`config.mk`:
```
export PLATFORM = asap7
export DESIGN_NAME = answer_unpack
export DESIGN_NICKNAME = d
export VERILOG_FILES = /design/src/rtl/ga_pkg.sv /design/src/rtl/answer_byte_check.sv /design/src/rtl/answer_unpack.sv
export SDC_FILE = /design/constraint.sdc
export NUM_CORES = 1
export LEC_CHECK = 0
export ABC_AREA = 1
export CAP_MARGIN = 10
export CORE_MARGIN = 3
export CORE_UTILIZATION = 58
export CORNER = TC
export DETAILED_ROUTE_END_ITERATION = 6
export DONT_BUFFER_PORTS = 1
export PLACE_DENSITY = 0.79
export SKIP_CTS_REPAIR_TIMING = 1
export SLEW_MARGIN = 20
export SYNTH_ARGS = -nofsm -noshare
export SYNTH_HDL_FRONTEND = slang
export SYNTH_SLANG_ARGS = --single-unit
```
`constraint.sdc`:
```
# times in ps, capacitances in fF
create_clock -name clk -period 360 [get_ports clk]
set_input_delay 36 -clock clk [delete_from_list [all_inputs] [get_ports clk]]
set_output_delay 36 -clock clk [all_outputs]
set_load 2 [all_outputs]
```
`src/rtl/ga_pkg.sv`:
```
// Shared GA constants and enums used by the answer packer and unpacker.
// The state and error encodings are fixed so the err_code port is stable.
package ga_pkg;
  localparam int NUM_CITIES = 30;
  localparam int CITY_W     = 5;
  localparam int BYTE_W     = 8;
  localparam int PATH_W     = NUM_CITIES * CITY_W;
  localparam int ANSWER_W   = 240;

  typedef enum logic [1:0] {
    ERR_NONE  = 2'd0,
    ERR_HIGH  = 2'd1,
    ERR_RANGE = 2'd2,
    ERR_DUP   = 2'd3
  } err_code_t;

  typedef enum logic [1:0] {
    COLLECT = 2'd0,
    FLUSH   = 2'd1,
    HOLD    = 2'd2
  } state_t;
endpackage

```
`src/rtl/answer_byte_check.sv`:
```
// Combinational validation of one tour byte as a permutation element.
// The checks are prioritised: high bits, then range, then duplicate.
module answer_byte_check
  import ga_pkg::*;
#(
  parameter int NUM_CITIES = ga_pkg::NUM_CITIES,
  parameter int CITY_W     = ga_pkg::CITY_W,
  parameter int BYTE_W     = ga_pkg::BYTE_W
) (
  input  logic [BYTE_W-1:0]     byte_i,
  input  logic [NUM_CITIES-1:0] seen_i,
  output logic                  ok_o,
  output err_code_t             code_o
);

  logic [CITY_W-1:0] city;
  assign city = byte_i[CITY_W-1:0];

  always_comb begin
    code_o = ERR_NONE;
    if (|byte_i[BYTE_W-1:CITY_W]) begin
      code_o = ERR_HIGH;
    end else if (int'(city) >= NUM_CITIES) begin
      code_o = ERR_RANGE;
    end else if (seen_i[city]) begin
      code_o = ERR_DUP;
    end
    ok_o = (code_o == ERR_NONE);
  end

endmodule

```
`src/rtl/answer_unpack.sv`:
```
// Byte-stream receiver that rebuilds a 150-bit population-slot path from a
// 30-byte tour, validating each byte and holding the result for the loader.
module answer_unpack
  import ga_pkg::*;
#(
  parameter int NUM_CITIES = ga_pkg::NUM_CITIES,
  parameter int CITY_W     = ga_pkg::CITY_W,
  parameter int BYTE_W     = ga_pkg::BYTE_W
) (
  input  logic                         clk,
  input  logic                         rst_n,
  input  logic [BYTE_W-1:0]            byte_in,
  input  logic                         byte_valid,
  output logic                         byte_ready,
  output logic [NUM_CITIES*CITY_W-1:0] path_out,
  output logic                         path_valid,
  input  logic                         path_ready,
  output logic                         path_err,
  output logic [1:0]                   err_code,
  output logic [CITY_W-1:0]            err_pos,
  output state_t                       dbg_state
);

  localparam int PW = NUM_CITIES * CITY_W;

  // Handshakes: a byte moves when byte_valid && byte_ready at a rising edge,
  // a path moves when path_valid && path_ready; ready/valid are state decodes.
  state_t                state_q, state_d;
  logic [CITY_W-1:0]     cnt_q, cnt_d;
  logic [NUM_CITIES-1:0] seen_q, seen_d;
  logic [PW-1:0]         path_q, path_d;
  logic                  err_q, err_d;
  err_code_t             code_q, code_d;
  logic [CITY_W-1:0]     pos_q, pos_d;

  logic                  chk_ok;
  err_code_t             chk_code;
  logic                  accept;
  logic                  last_byte;
  logic [CITY_W-1:0]     city;

  answer_byte_check #(
    .NUM_CITIES(NUM_CITIES),
    .CITY_W    (CITY_W),
    .BYTE_W    (BYTE_W)
  ) u_check (
    .byte_i (byte_in),
    .seen_i (seen_q),
    .ok_o   (chk_ok),
    .code_o (chk_code)
  );

  assign city      = byte_in[CITY_W-1:0];
  assign accept    = byte_valid && (state_q != HOLD);
  assign last_byte = (cnt_q == CITY_W'(NUM_CITIES - 1));

  always_comb begin
    state_d = state_q;
    cnt_d   = cnt_q;
    seen_d  = seen_q;
    path_d  = path_q;
    err_d   = err_q;
    code_d  = code_q;
    pos_d   = pos_q;
    case (state_q)
      COLLECT: begin
        if (accept) begin
          cnt_d = cnt_q + CITY_W'(1);
          // The previous path survives until the first byte of a new frame.
          if (cnt_q == '0) begin
            path_d = '0;
          end
          if (chk_ok) begin
            for (int k = 0; k < NUM_CITIES; k++) begin
              if (cnt_q == CITY_W'(k)) begin
                path_d[PW-1-k*CITY_W -: CITY_W] = city;
              end
            end
            seen_d[city] = 1'b1;
          end else begin
            err_d   = 1'b1;
            code_d  = chk_code;
            pos_d   = cnt_q;
            state_d = FLUSH;
          end
          if (last_byte) begin
            state_d = HOLD;
          end
        end
      end
      FLUSH: begin
        if (accept) begin
          cnt_d = cnt_q + CITY_W'(1);
          if (last_byte) begin
            state_d = HOLD;
          end
        end
      end
      HOLD: begin
        if (path_ready) begin
          state_d = COLLECT;
          cnt_d   = '0;
          seen_d  = '0;
          err_d   = 1'b0;
          code_d  = ERR_NONE;
          pos_d   = '0;
        end
      end
      default: begin
        state_d = COLLECT;
      end
    endcase
  end

  always_ff @(posedge clk or negedge rst_n) begin
    if (!rst_n) begin
      state_q <= COLLECT;
      cnt_q   <= '0;
      seen_q  <= '0;
      path_q  <= '0;
      err_q   <= 1'b0;
      code_q  <= ERR_NONE;
      pos_q   <= '0;
    end else begin
      state_q <= state_d;
      cnt_q   <= cnt_d;
      seen_q  <= seen_d;
      path_q  <= path_d;
      err_q   <= err_d;
      code_q  <= code_d;
      pos_q   <= pos_d;
    end
  end

  assign byte_ready = (state_q != HOLD);
  assign path_valid = (state_q == HOLD);
  assign path_out   = path_q;
  assign path_err   = err_q;
  assign err_code   = code_q;
  assign err_pos    = pos_q;
  assign dbg_state  = state_q;

endmodule

```
* Word level (Yosys, flattened, before mapping)
Index checks and enable logic that the tools add are counted.
Storage, ports and cells: bits of input ports 12, register bits 195, output and inout bits 162, logic and storage cells 129
Cells by class: eq/ne operators 40, mux-type cells 63, bitwise logic cells 1, magnitude comparators 3, reduce and logical (&&, ||, !) cells 14, add/sub/neg operators 1
Operator list (count):
- 2-to-1 mux 150 bit | 2
- 2-to-1 mux 5 bit | 34
- 2-to-1 mux 30 bit | 3
- equality test 5 bit (second input constant) | 14
- one-hot mux 30 bit (2 select lines) | 1
- equality test 5 x 4 -> 1 bit (second input constant) | 8
- OR 30 bit | 1
- 2-to-1 mux 2 bit | 11
- equality test 5 x 3 -> 1 bit (second input constant) | 4
- one-hot mux 5 bit (2 select lines) | 2
- inequality test 2 bit (second input constant) | 6
- equality test 5 x 2 -> 1 bit (second input constant) | 2
- AND reduction 4 bit | 2
- less-than comparator 5 x 6 -> 1 bit (second input constant) | 1
- one-hot mux 2 bit (3 select lines) | 1
- adder 5 x 1 -> 5 bit (second input constant) | 1
- binary-select mux 1 bit (select 5 bit) | 1
- demux 1 bit (select 5 bit) | 1
- equality test 5 x 1 -> 1 bit (second input constant) | 1
- >= comparator 5 x 1 -> 1 bit (second input constant) | 1
- >= comparator 5 bit (second input constant) | 1
- zero test 5 bit | 1
- 2-to-1 mux 1 bit | 5
- AND reduction 5 bit | 1
- other kinds (13) | 17

* Longest topological paths before layout
Gate-level depths: netlist of the first run.
depth after elaboration 10, depth in mapped cells 15, mapped depth without buffers 12

* By module
Synthesis of the first run repeated with hierarchy kept, for this count alone.
Second synthesis, totals: cell total of the unflattened synthesis 972, area, all modules 145.246 um^2
Modules (own cells, without submodules):
- answer_unpack | area an instance 135.215 um^2, sequential area each 73.921 um^2, cells an instance 872, times used 1
- answer_byte_check | area an instance 10.031 um^2, sequential area each 0.000 um^2, cells an instance 100, times used 1

* Least setup slack after synthesis of the first run
Ideal clock, no wire load.
kind reg-to-reg, start point reg cnt_q[0], end point reg path_q[67], in the netlist path_out[67], clock period less this slack 358.4 ps, setup time 26.9 ps, arrival time 331.4 ps, setup slack 1.6 ps, required time 333.1 ps, path buffers 3, cell stages (with the launch flop) 14, path through DFFASRHQNx1 BUFx3 NAND2x1 INVx1 NAND2x1 NOR2x2 INVx1 BUFx3 BUFx3 NAND2x1 OA21x2 NOR2x1 OAI21x1 OAI21x1
Between the ends: longest elaborated chain between the ends 4, elaborated cells between the ends (all ways) 5, those cells by class eq/ne (1); mux (3); reduce/logical (1)
Ends and longest elaborated chain:
- start, declared | line answer_unpack.sv:29 | logic [CITY_W-1:0] cnt_q, cnt_d;
- start signal, assigned | line answer_unpack.sv:126 | cnt_q <= cnt_d;
- zero test 5 bit | line answer_unpack.sv:70 | if (cnt_q == '0) begin
- 2-to-1 mux 150 bit | line answer_unpack.sv:70
- 2-to-1 mux 5 bit | line answer_unpack.sv:75 | if (cnt_q == CITY_W'(k)) begin
- 2-to-1 mux 150 bit * | line answer_unpack.sv:73 | if (chk_ok) begin
- end signal, assigned | line answer_unpack.sv:128 | path_q <= path_d;
- end, declared | line answer_unpack.sv:31 | logic [PW-1:0] path_q, path_d;
Every way passes the cells marked *; elsewhere a longest branch is shown, timed or not. A chain may end at the register's enable or synchronous reset.

* Worst setup path in the final report of the first run
start point reg seen_q[10], end point reg seen_q[28]
Between the ends: longest elaborated chain between the ends 8
Ends and longest elaborated chain:
- start, declared | line answer_unpack.sv:30 | logic [NUM_CITIES-1:0] seen_q, seen_d;
- start signal, assigned | line answer_unpack.sv:127 | seen_q <= seen_d;
- binary-select mux 1 bit (select 5 bit) | line answer_byte_check.sv:25 | end else if (seen_i[city]) begin
- 2-to-1 mux 1 bit (implied by the code) | line answer_byte_check.sv:25
- 2-to-1 mux 2 bit | line answer_byte_check.sv:25
- 2-to-1 mux 2 bit | line answer_byte_check.sv:23 | end else if (int'(city) >= NUM_CITIES) begin
- 2-to-1 mux 2 bit | line answer_byte_check.sv:21 | if (|byte_i[BYTE_W-1:CITY_W]) begin
- zero test 2 bit | line answer_byte_check.sv:28 | ok_o = (code_o == ERR_NONE);
- inequality test 2 bit (no line)
- AND reduction 4 bit (no line)
Every way passes these cells. The select of a mux whose other input is x is not followed.

==> summary.md, run 1 <==
| Metric | Value |
|---|---|
| Outcome | `finished, final reports clean` |
| Leak | `roughly 210 nW` |
| Commonest non-fill, non-tap cell in the layout | `NAND2x1` |
| Initial DRC Count | `between 300 and 400` |
| Unrepaired setup endpoints after global routing | `yes` |
| Hold Crit Depth | `5` |
| Slew headroom | `0.448` |
| Clk Latency, worst-skew pair | `93 ps` |
| I/O Buffers | `0` |
| Sequential share of the synthesized area | `0.321` |
| Detail Placement HPWL | `just under 4000 um` |
| Crit Path Class | `flip-flop to flip-flop` |
| Clock transition at path regs | `around 18 ps` |
| Clock sinks | `~200` |
| TritonCTS Buffers | `17` |
| Share of cells above drive strength 1 | `0.169` |
| Worst Hold End | `seen_q[18]` |
| WL final | `about 5500 um` |
| Most frequent cells in the layout | `367 x NAND2x1, 344 x NOR2x1, 309 x OAI21x1, 221 x INVx1` |
| TritonCTS clock tree | `done` |
| Power per cell area | `15400 mW/mm^2` |
| GRT overflow | `0` |
| Total I/O pin count | `approximately 170` |
| M4 usage | `0.0439` |
| Wire per inst | `2.41 um` |
| #FFs+latches synth | `a little under 200` |
| Post-route ant nets | `0` |
| CP arrival | `~440 ps` |
| Final net count | `between 2000 and 2500` |
| Via count | `approximately 17000` |
| Crit Path Max Fanout | `30` |
| Busiest grt layer | `M3` |
| Core ar. | `~390 sq um` |
| Final RePlAce weighted congestion | `approximately 0.58` |
| Critical Path RT | `between 400 and 500 ps` |
| Post-DP Area | `around 240 sq um` |
| Synth cell types | `29` |
| WHS | `5.61 ps` |
| Period utilization | `0.990` |
| Post-Syn Instances | `1931` |
| RR Endpoint | `seen_q[28]` |
| Cells along the critical path | `NOR2x1 -> INVx1 -> AOI21x1 -> OAI21x1 -> NAND2x1 -> NOR2x1 -> NAND2x2 -> NOR3x2 -> NOR2x2 -> NOR2x1 -> BUFx8 -> NAND2x1 -> NAND2x1` |
| Top_reg_cell synth | `DFFASRHQNx1` |
| R2R setup slack | `roughly 3.6 ps` |
| Slowest stage delay, CP | `~74 ps` |
| Slowest library cell on the worst path | `DFFASRHQNx1` |
| CP bufs+invs | `2` |
| Die ar. | `approximately 670 sq um` |
| Drt pass-1 iters | `4` |
| Die X | `~26 um` |
| Final setup margin | `~3.6 ps` |
| M2 usage | `0.198` |
| Dpl ws | `-4.16 ps` |
| Max cap viols | `0` |
| Critical path's top delay family | `simple AND/OR/NAND/NOR gates` |
| Vias per Instance | `approximately 7.3` |
| Final Max Slew Viols | `0` |
| Die height | `between 20 and 30 um` |
| Final Setup Violations | `0` |
| Post-route cell area | `between 200 and 300 sq um` |
| Power Total | `just under 4 mW` |
| Endpoint type of the worst setup path | `flip-flop` |
| M3 global-route usage | `0.199` |
| Ys async rst share | `1.00` |
| Hold WC Path Type | `input port to flip-flop` |
| Total GRT Usage | `0.0953` |
| # diodes | `0` |
| CTS H-tree lvls | `4` |
| Yosys warns | `1` |
| Syn Std Cell Area | `between 200 and 250 sq um` |
| Synthesized area per cell | `~0.12 sq um` |
| Final Hold Vio Count | `0` |
| Reg2reg start | `seen_q[10]` |
| Critical Path Source Type | `flip-flop` |
| Worst vdd ir | `0.00564 V` |
| P&R area growth vs syn | `9.00%` |
| Clock skew | `approximately 6 ps` |
| Fmax | `about 2800 MHz` |
| Num rows | `slightly above 70` |
| Crit path time final | `roughly 360 ps` |
| Starting Density | `0.597` |
| Longest Clk Path Bufs | `2` |
| HP Start | `byte_in[3]` |
| Worst slew pin tran | `between 150 and 200 ps` |
| Vias in the first global route | `14865` |
| Largest net degree at the start of global routing | `196` |
| Root Buffer | `BUFx4` |
| Worst Reg-to-Reg Cells | `13` |
| Drc violations | `0` |
| First-pass GRT wire length | `roughly 8200 um` |
final cells by class:
class,instances,area [sq um]
tie cells,195,8.53
fillers,2080,135
flip-flops and latches,195,73.9
well taps,144,4.20
clock inverters,9,1.05
repair buffers,126,14.9
inverters,224,9.89
clock buffers,22,4.20
multi-input cells,1379,135
tightest hold or removal path, cell delays in order:
cell,delay [ps]
OR3x1,21
OR3x1,21
AOI21x1,10
NAND2x1,12
NAND2x1,8
Yosys cell counts (8+ instances only):
cell type    number  area, sq um
AO21x1           62         5.42
OAI22x1           8         1.17
INVx1           222         9.71
BUFx3            26         2.27
OA21x2          150         15.3
AND2x2           45         3.94
DFFASRHQNx1     195         73.9
OR3x1            13         1.14
OAI21x1         309         36.0
BUFx2            70         5.10
NAND2x1         367         32.1
AND3x1           28         2.45
BUFx5            11         1.28
BUFx6f           18         2.62
AOI21x1          35         4.08
NOR2x1          344         30.1
per-stage QoR:
step,instances,util,TNS (ps)
after global placement,2227,0.627,0
after floorplan,2125,-,0
final,2294,0.651,0
after global routing,2294,0.651,-11.3
after CTS,2258,0.641,0
after detailed placement,2227,0.627,-93.7
worst max path at each step:
| stage | from | to | slack [ps] | cells past startpoint |
|---|---|---|---|---|
| after global routing | seen_q[6] | path_out[47] | -3 | 12 |
| after global placement | byte_in[4] | path_out[64] | 3 | 13 |
| after detailed placement | byte_in[4] | path_out[24] | -4 | 13 |
| after floorplan | cnt_q[0] | path_out[67] | 2 | 13 |
| final | seen_q[10] | seen_q[28] | 4 | 13 |
| after CTS | seen_q[14] | path_out[16] | 17 | 13 |
cells by family (layout without fill, tap and decap cells):
family                 Yosys count  count (layout)  share of synthesized area
flip-flops                     195             195                      0.321
other                            1             195                   0.000190
buffers and inverters          356             381                     0.0952
AO/OA/AOI/OAI                  567             567                      0.271
AND/OR/NAND/NOR                812             812                      0.314
routing by layer:
| layer | up-vias | wire [um] |
|---|---|---|
| M4 | 158 | 753 |
| M2 | 9333 | 1810 |
| M1 | 6296 | - |
| M3 | 1054 | 2820 |
| M5 | 4 | 145 |
| M6 | 0 | 7 |
| M7 | - | 0 |
report_power, final:
group	leakage (nW)	switching [mW]	internal [mW]
Combinational	171	1.42	0.824
Sequential	29.1	0.222	0.891
Clock	7.20	0.251	0.252
flip-flops by register name (all words and copies together) (netlist names):
register / flops
err_code: 2
seen_q: 30
dbg_state: 2
cnt_q: 5
path_err: 1
path_out: 150
err_pos: 5
Power figures use the tool's default switching activity.
==> run 2, diff against run 1 <==
Settings changed: GPL_ROUTABILITY_DRIVEN set to 0, HOLD_SLACK_MARGIN set to 12.0, SKIP_LAST_GASP set to 1.
==> run 2 against run 1 <==
Clock power about the same. Register-to-register slack improved by 4 ps. Global-route usage unchanged. Maximum frequency increased by 1.0%. Clock skew increased by 0.76 ps.
==> summary.md, run 2 (synthesized netlist as in run 1, its figures left out) <==
| Metric | Value |
|---|---|
| Leak | `210 nW (+1.5%)` |
| Clock sinks | `195 (unchanged)` |
| CTS H-tree lvls | `4 (unchanged)` |
| Crit Path Max Fanout | `53 (+77%)` |
| Max cap viols | `0 (unchanged)` |
| Clk Latency, worst-skew pair | `95 ps (+2 ps)` |
| Initial DRC Count | `390 (+18%)` |
| Vias in the first global route | `14865 (unchanged)` |
| I/O Buffers | `0 (unchanged)` |
| Critical Path RT | `430 ps (-14 ps)` |
| CP bufs+invs | `2 (unchanged)` |
| Fin util | `0.656 (+0.00585)` |
| Post-DP Area | `242 sq um (unchanged)` |
| Slowest stage delay, CP | `71 ps (-3 ps)` |
| Unrepaired setup endpoints after global routing | `yes` |
| Die ar. | `673 sq um (unchanged)` |
| Setup TNS | `0 ps (unchanged)` |
| Root Buffer | `BUFx4` |
| Final Hold Vio Count | `0 (unchanged)` |
| Die X | `25.9 um (unchanged)` |
| Final Max Slew Viols | `0 (unchanged)` |
| Crit path time final | `353 ps (-3.61 ps)` |
| Dpl ws | `-4.16 ps (unchanged)` |
| Clock transition at path regs | `19 ps (about the same)` |
| Critical Path Source Type | `flip-flop` |
| # diodes | `0 (unchanged)` |
| Largest register FFs | `150 (unchanged)` |
| Clock skew | `6.83 ps (+0.759 ps)` |
| Wire per inst | `2.40 um (-0.72%)` |
| GRT overflow | `0 (unchanged)` |
| Total I/O pin count | `174 (unchanged)` |
| Endpoint type of the worst setup path | `flip-flop` |
| TritonCTS clock tree | `done` |
| Vias per Instance | `7.32 (-0.32%)` |
| TritonCTS Buffers | `17 (unchanged)` |
| Via count | `17025 (+1.1%)` |
| Drc violations | `0 (unchanged)` |
| Hold WC Path Type | `input port to flip-flop` |
| Worst slew pin tran | `194 ps (+17.1 ps)` |
| Drt pass-1 iters | `4 (unchanged)` |
| Outcome | `finished, final reports clean` |
| Slowest library cell on the worst path | `DFFASRHQNx1` |
| Share of cells above drive strength 1 | `0.181 (+0.0122)` |
| Final Setup Violations | `0 (unchanged)` |
| First-pass GRT wire length | `8240 um (unchanged)` |
| WL final | `5570 um (+0.67%)` |
| Detail Placement HPWL | `3900 um (unchanged)` |
| Post-route cell area | `254 sq um (+0.90%)` |
| Most frequent CP cell | `NOR2x1` |
| Longest Clk Path Bufs | `2 (unchanged)` |
| Power per cell area | `15300 mW/mm^2 (about the same)` |
| Die height | `25.9 um (unchanged)` |
| Most frequent cells in the layout | `367 x NAND2x1, 344 x NOR2x1, 309 x OAI21x1, 221 x INVx1` |
| Slew headroom | `0.394 (-0.0534)` |
| Largest net degree at the start of global routing | `196 (unchanged)` |
| Worst vdd ir | `0.00566 V (+0.37%)` |
| Core ar. | `386 sq um (unchanged)` |
| P&R area growth vs syn | `9.98%` |
| Post-route ant nets | `0 (unchanged)` |
| Commonest non-fill, non-tap cell in the layout | `NAND2x1` |
| Fmax | `2830 MHz (+1.0%)` |
| CP arrival | `423 ps (-18 ps)` |
| Cells along the critical path | `NOR2x1 -> OAI21x1 -> AOI21x1 -> NOR2x1 -> NAND2x1 -> NOR2x1 -> NAND3x2 -> BUFx24 -> BUFx6f -> NOR2x1 -> OAI21x1 -> OAI21x1` |
| Critical path's top delay family | `simple AND/OR/NAND/NOR gates` |
| Total GRT Usage | `0.0953 (unchanged)` |
| Period utilization | `0.980 (-0.0100)` |
| Starting Density | `0.597 (unchanged)` |
| Layout Cells excl Fill | `2326 (+1.4%)` |
| Post-Place Cells | `2227 (unchanged)` |
| Final setup margin | `7.20 ps (+3.61 ps)` |
| Num rows | `72 (unchanged)` |
| Crit Path Class | `flip-flop to flip-flop` |
| Final net count | `2182 (+1.5%)` |
| Power Total | `3.89 mW (+0.80%)` |
| WHS | `18.2 ps (+12.6 ps)` |
## run 2: power by group
group / internal [mW] / leakage (nW) / switching, mW
logic: 0.842 / 174 / 1.43
registers: 0.891 / 29.1 / 0.222
clock network: 0.253 / 7.20 / 0.252
## run 2: tightest hold or removal path, stage by stage
cell and delay (ps):
NAND3x1 14, INVx1 16, AO21x1 22, AND2x2 18, NAND2x1 11, NAND2x1 8
## run 2: routing by layer
metal  up-vias  track usage  wire length [um]
M2        9332        0.198              1770
M1        6360            -                 -
M5           0       0.0210               149
M3        1176        0.199              2840
M6           0            0                 0
M7           -            0                 0
M4         157       0.0439               813
## run 2: path summary, 6_finish.rpt
check / slack [ps] / cells after the start / startpoint / to
max: 7 / 12 / seen_q[10] / path_out[47]
min: 18 / 6 / byte_in[4] / seen_q[29]
max reg2reg: 7 / 12 / seen_q[10] / path_out[47]
min reg2reg: 56 / 1 / path_out[106] / path_out[106]
max in group asynchronous: 251 / 6 / rst_n / seen_q[3]
min in group asynchronous: 35 / 6 / rst_n / path_out[122]
## run 2: final cells by class
cell class	count	area [sq um]
Clock buffer	22	4.20
Clock inverter	9	1.05
Fill cell	2078	133
Inverter	224	9.89
Multi-Input combinational cell	1379	135
Sequential cell	195	73.9
Tap cell	144	4.20
Tie cell	195	8.53
Timing Repair Buffer	158	17.1
==> run 3, diff against run 2 <==
Settings changed: MAX_ROUTING_LAYER set to M5, SLEW_MARGIN 20 to unset.
==> run 3 against run 2 <==
Maximum frequency increased by 0.59%. Highest routed layer unchanged. Largest power group unchanged. Cell area down 0.86%. Worst setup slack gained 2.1 ps. Critical endpoint is now path_out[1]. Sequential share of layout area increased by 0.25 points. Largest cell class unchanged. Count of clock-buffer cells in the layout fell by 1.
==> summary.md, run 3 (synthesized netlist as in run 1, its figures left out) <==
| Metric | Value |
|---|---|
| Outcome | `finished, final reports clean` |
| Clk Latency, worst-skew pair | `95 ps (about the same)` |
| Total I/O pin count | `174 (unchanged)` |
| R2R setup slack | `9 ps (+2 ps)` |
| Commonest non-fill, non-tap cell in the layout | `NAND2x1` |
| Die height | `25.9 um (unchanged)` |
| TritonCTS clock tree | `done` |
| Max cap viols | `0 (unchanged)` |
| RR Endpoint | `path_out[1]` |
| Final Max Slew Viols | `0 (unchanged)` |
| I/O Buffers | `0 (unchanged)` |
| Period utilization | `0.974 (-0.00578)` |
| Core ar. | `386 sq um (unchanged)` |
| Critical Path RT | `433 ps (+4 ps)` |
| Drt pass-1 iters | `4 (unchanged)` |
| Drc violations | `0 (unchanged)` |
| Vias per Instance | `7.40 (+1.1%)` |
| Crit Path Class | `flip-flop to flip-flop` |
| Reg area | `73.9 sq um (unchanged)` |
| Most frequent cells in the layout | `367 x NAND2x1, 344 x NOR2x1, 309 x OAI21x1, 221 x INVx1` |
| Initial DRC Count | `274 (-30%)` |
| Num rows | `72 (unchanged)` |
| Worst vdd ir | `0.00588 V (+3.9%)` |
| Starting Density | `0.597 (unchanged)` |
| CTS H-tree lvls | `4 (unchanged)` |
| Unrepaired setup endpoints after global routing | `yes` |
| Reg2reg start | `seen_q[14]` |
| Longest Clk Path Bufs | `2 (unchanged)` |
| Detail Placement HPWL | `3880 um (-0.56%)` |
| Worst Reg-to-Reg Cells | `13 (+1)` |
| Hold WC Path Type | `input port to flip-flop` |
| Worst slew pin tran | `309 ps (+115 ps)` |
| Setup TNS | `0 ps (unchanged)` |
| Post-Place Cells | `2224 (-0.13%)` |
| CP startpoint | `seen_q[14]` |
| First-pass GRT wire length | `8200 um (-0.49%)` |
| Layout Cells excl Fill | `2309 (-0.73%)` |
| Clock skew | `6.92 ps (+0.0822 ps)` |
| CP arrival | `424 ps (about the same)` |
| Endpoint type of the worst setup path | `flip-flop` |
| Worst Setup EP | `path_out[1]` |
| Multi-input logic area | `135 sq um (unchanged)` |
| Largest net degree at the start of global routing | `196 (unchanged)` |
| Crit path time final | `351 ps (-2.08 ps)` |
| WL final | `5550 um (-0.36%)` |
| Post-route ant nets | `0 (unchanged)` |
| GRT overflow | `0 (unchanged)` |
| Fmax | `2850 MHz (+0.59%)` |
| Final Hold Vio Count | `0 (unchanged)` |
| Clock sinks | `195 (unchanged)` |
| Final Setup Violations | `0 (unchanged)` |
| Leak | `207 nW (-1.6%)` |
| Die X | `25.9 um (unchanged)` |
| Critical Path Source Type | `flip-flop` |
| Crit Path Max Fanout | `6 (-89%)` |
| Largest register FFs | `150 (unchanged)` |
| Vias in the first global route | `14764 (-0.68%)` |
| Fillers | `2065 (-0.63%)` |
| Clock transition at path regs | `19 ps (about the same)` |
| Slew headroom | `0.0344 (-0.360)` |
| Final net count | `2164 (-0.82%)` |
| Total GRT Usage | `0.124 (+0.0283)` |
| Share of cells above drive strength 1 | `0.175 (-0.00643)` |
| Post-route cell area | `251 sq um (-0.86%)` |
| TritonCTS Buffers | `17 (unchanged)` |
| Power per cell area | `15400 mW/mm^2 (+0.41%)` |
| P&R area growth vs syn | `9.04%` |
| # diodes | `0 (unchanged)` |
| Die ar. | `673 sq um (unchanged)` |
| Post-DP Area | `241 sq um (-0.42%)` |
| Root Buffer | `BUFx4` |
| Via count | `17086 (+0.36%)` |
| Wire per inst | `2.40 um (+0.37%)` |
| Power Total | `3.87 mW (-0.46%)` |
==> run 3: cell count changes in the layout (fill, tap and decap cells not counted), sizes merged <==
cell / delta
BUF: -19
CKINVDC: -1
INV: +3
==> run 3: how the worst min path moves through the flow <==
stage	from	endpoint	slack, ps	depth (start not counted)
2_1_floorplan	rst_n	cnt_q[0]	15	0
4_1_cts	rst_n	path_out[108]	-82	0
3_3_place_gp	rst_n	path_out[113]	25	0
6_report	byte_in[1]	err_code[0]	17	8
5_1_grt	byte_in[0]	path_out[35]	12	5
3_5_place_dp	rst_n	path_out[108]	25	0
==> run 3: layout make-up <==
cell class,instances,area share
multi-input combinational,1379,0.536
sequential,195,0.294
timing repair buffer,140,0.0594
inverter,224,0.0394
tie,195,0.0339
tap,144,0.0167
clock buffer,21,0.0164
clock inverter,11,0.00447
==> run 3: layer usage <==
metal / wire (um) / track usage / share of wire
M2: 1830 / 0.201 / 0.33
M3: 2840 / 0.198 / 0.51
M4: 747 / 0.0432 / 0.13
M5: 127 / 0.0182 / 0.023
M6: 0 / - / 0
M7: 0 / - / 0
==> run 3: worst max-delay path: stages (launching register included) <==
cell         delay (ps)
DFFASRHQNx1          72
NOR2x1               24
INVx1                14
AOI21x1              15
NOR2x1               13
OAI21x1              17
NOR2x1               18
NAND2x2              18
NOR3x2               28
BUFx2                38
BUFx3                29
AOI21x1              16
OAI21x1              11
NAND2x1              13
==> run 3: metrics by stage <==
stage / setup WS (ps) / hold WS [ps] / util
floorplan: 1.65 / 14.8 / -
global placement: 4.15 / 25.3 / 0.625
detailed placement: -0.455 / 25.0 / 0.625
CTS: 9.51 / -82.5 / 0.638
global route: -3.15 / 12.0 / 0.651
finish: 9.28 / 17.2 / 0.651
==> run 3: report_power, final <==
part	internal [mW]	switching, mW
Clock	0.254	0.263
Combinational	0.817	1.42
Sequential	0.891	0.225
Total	1.96	1.91
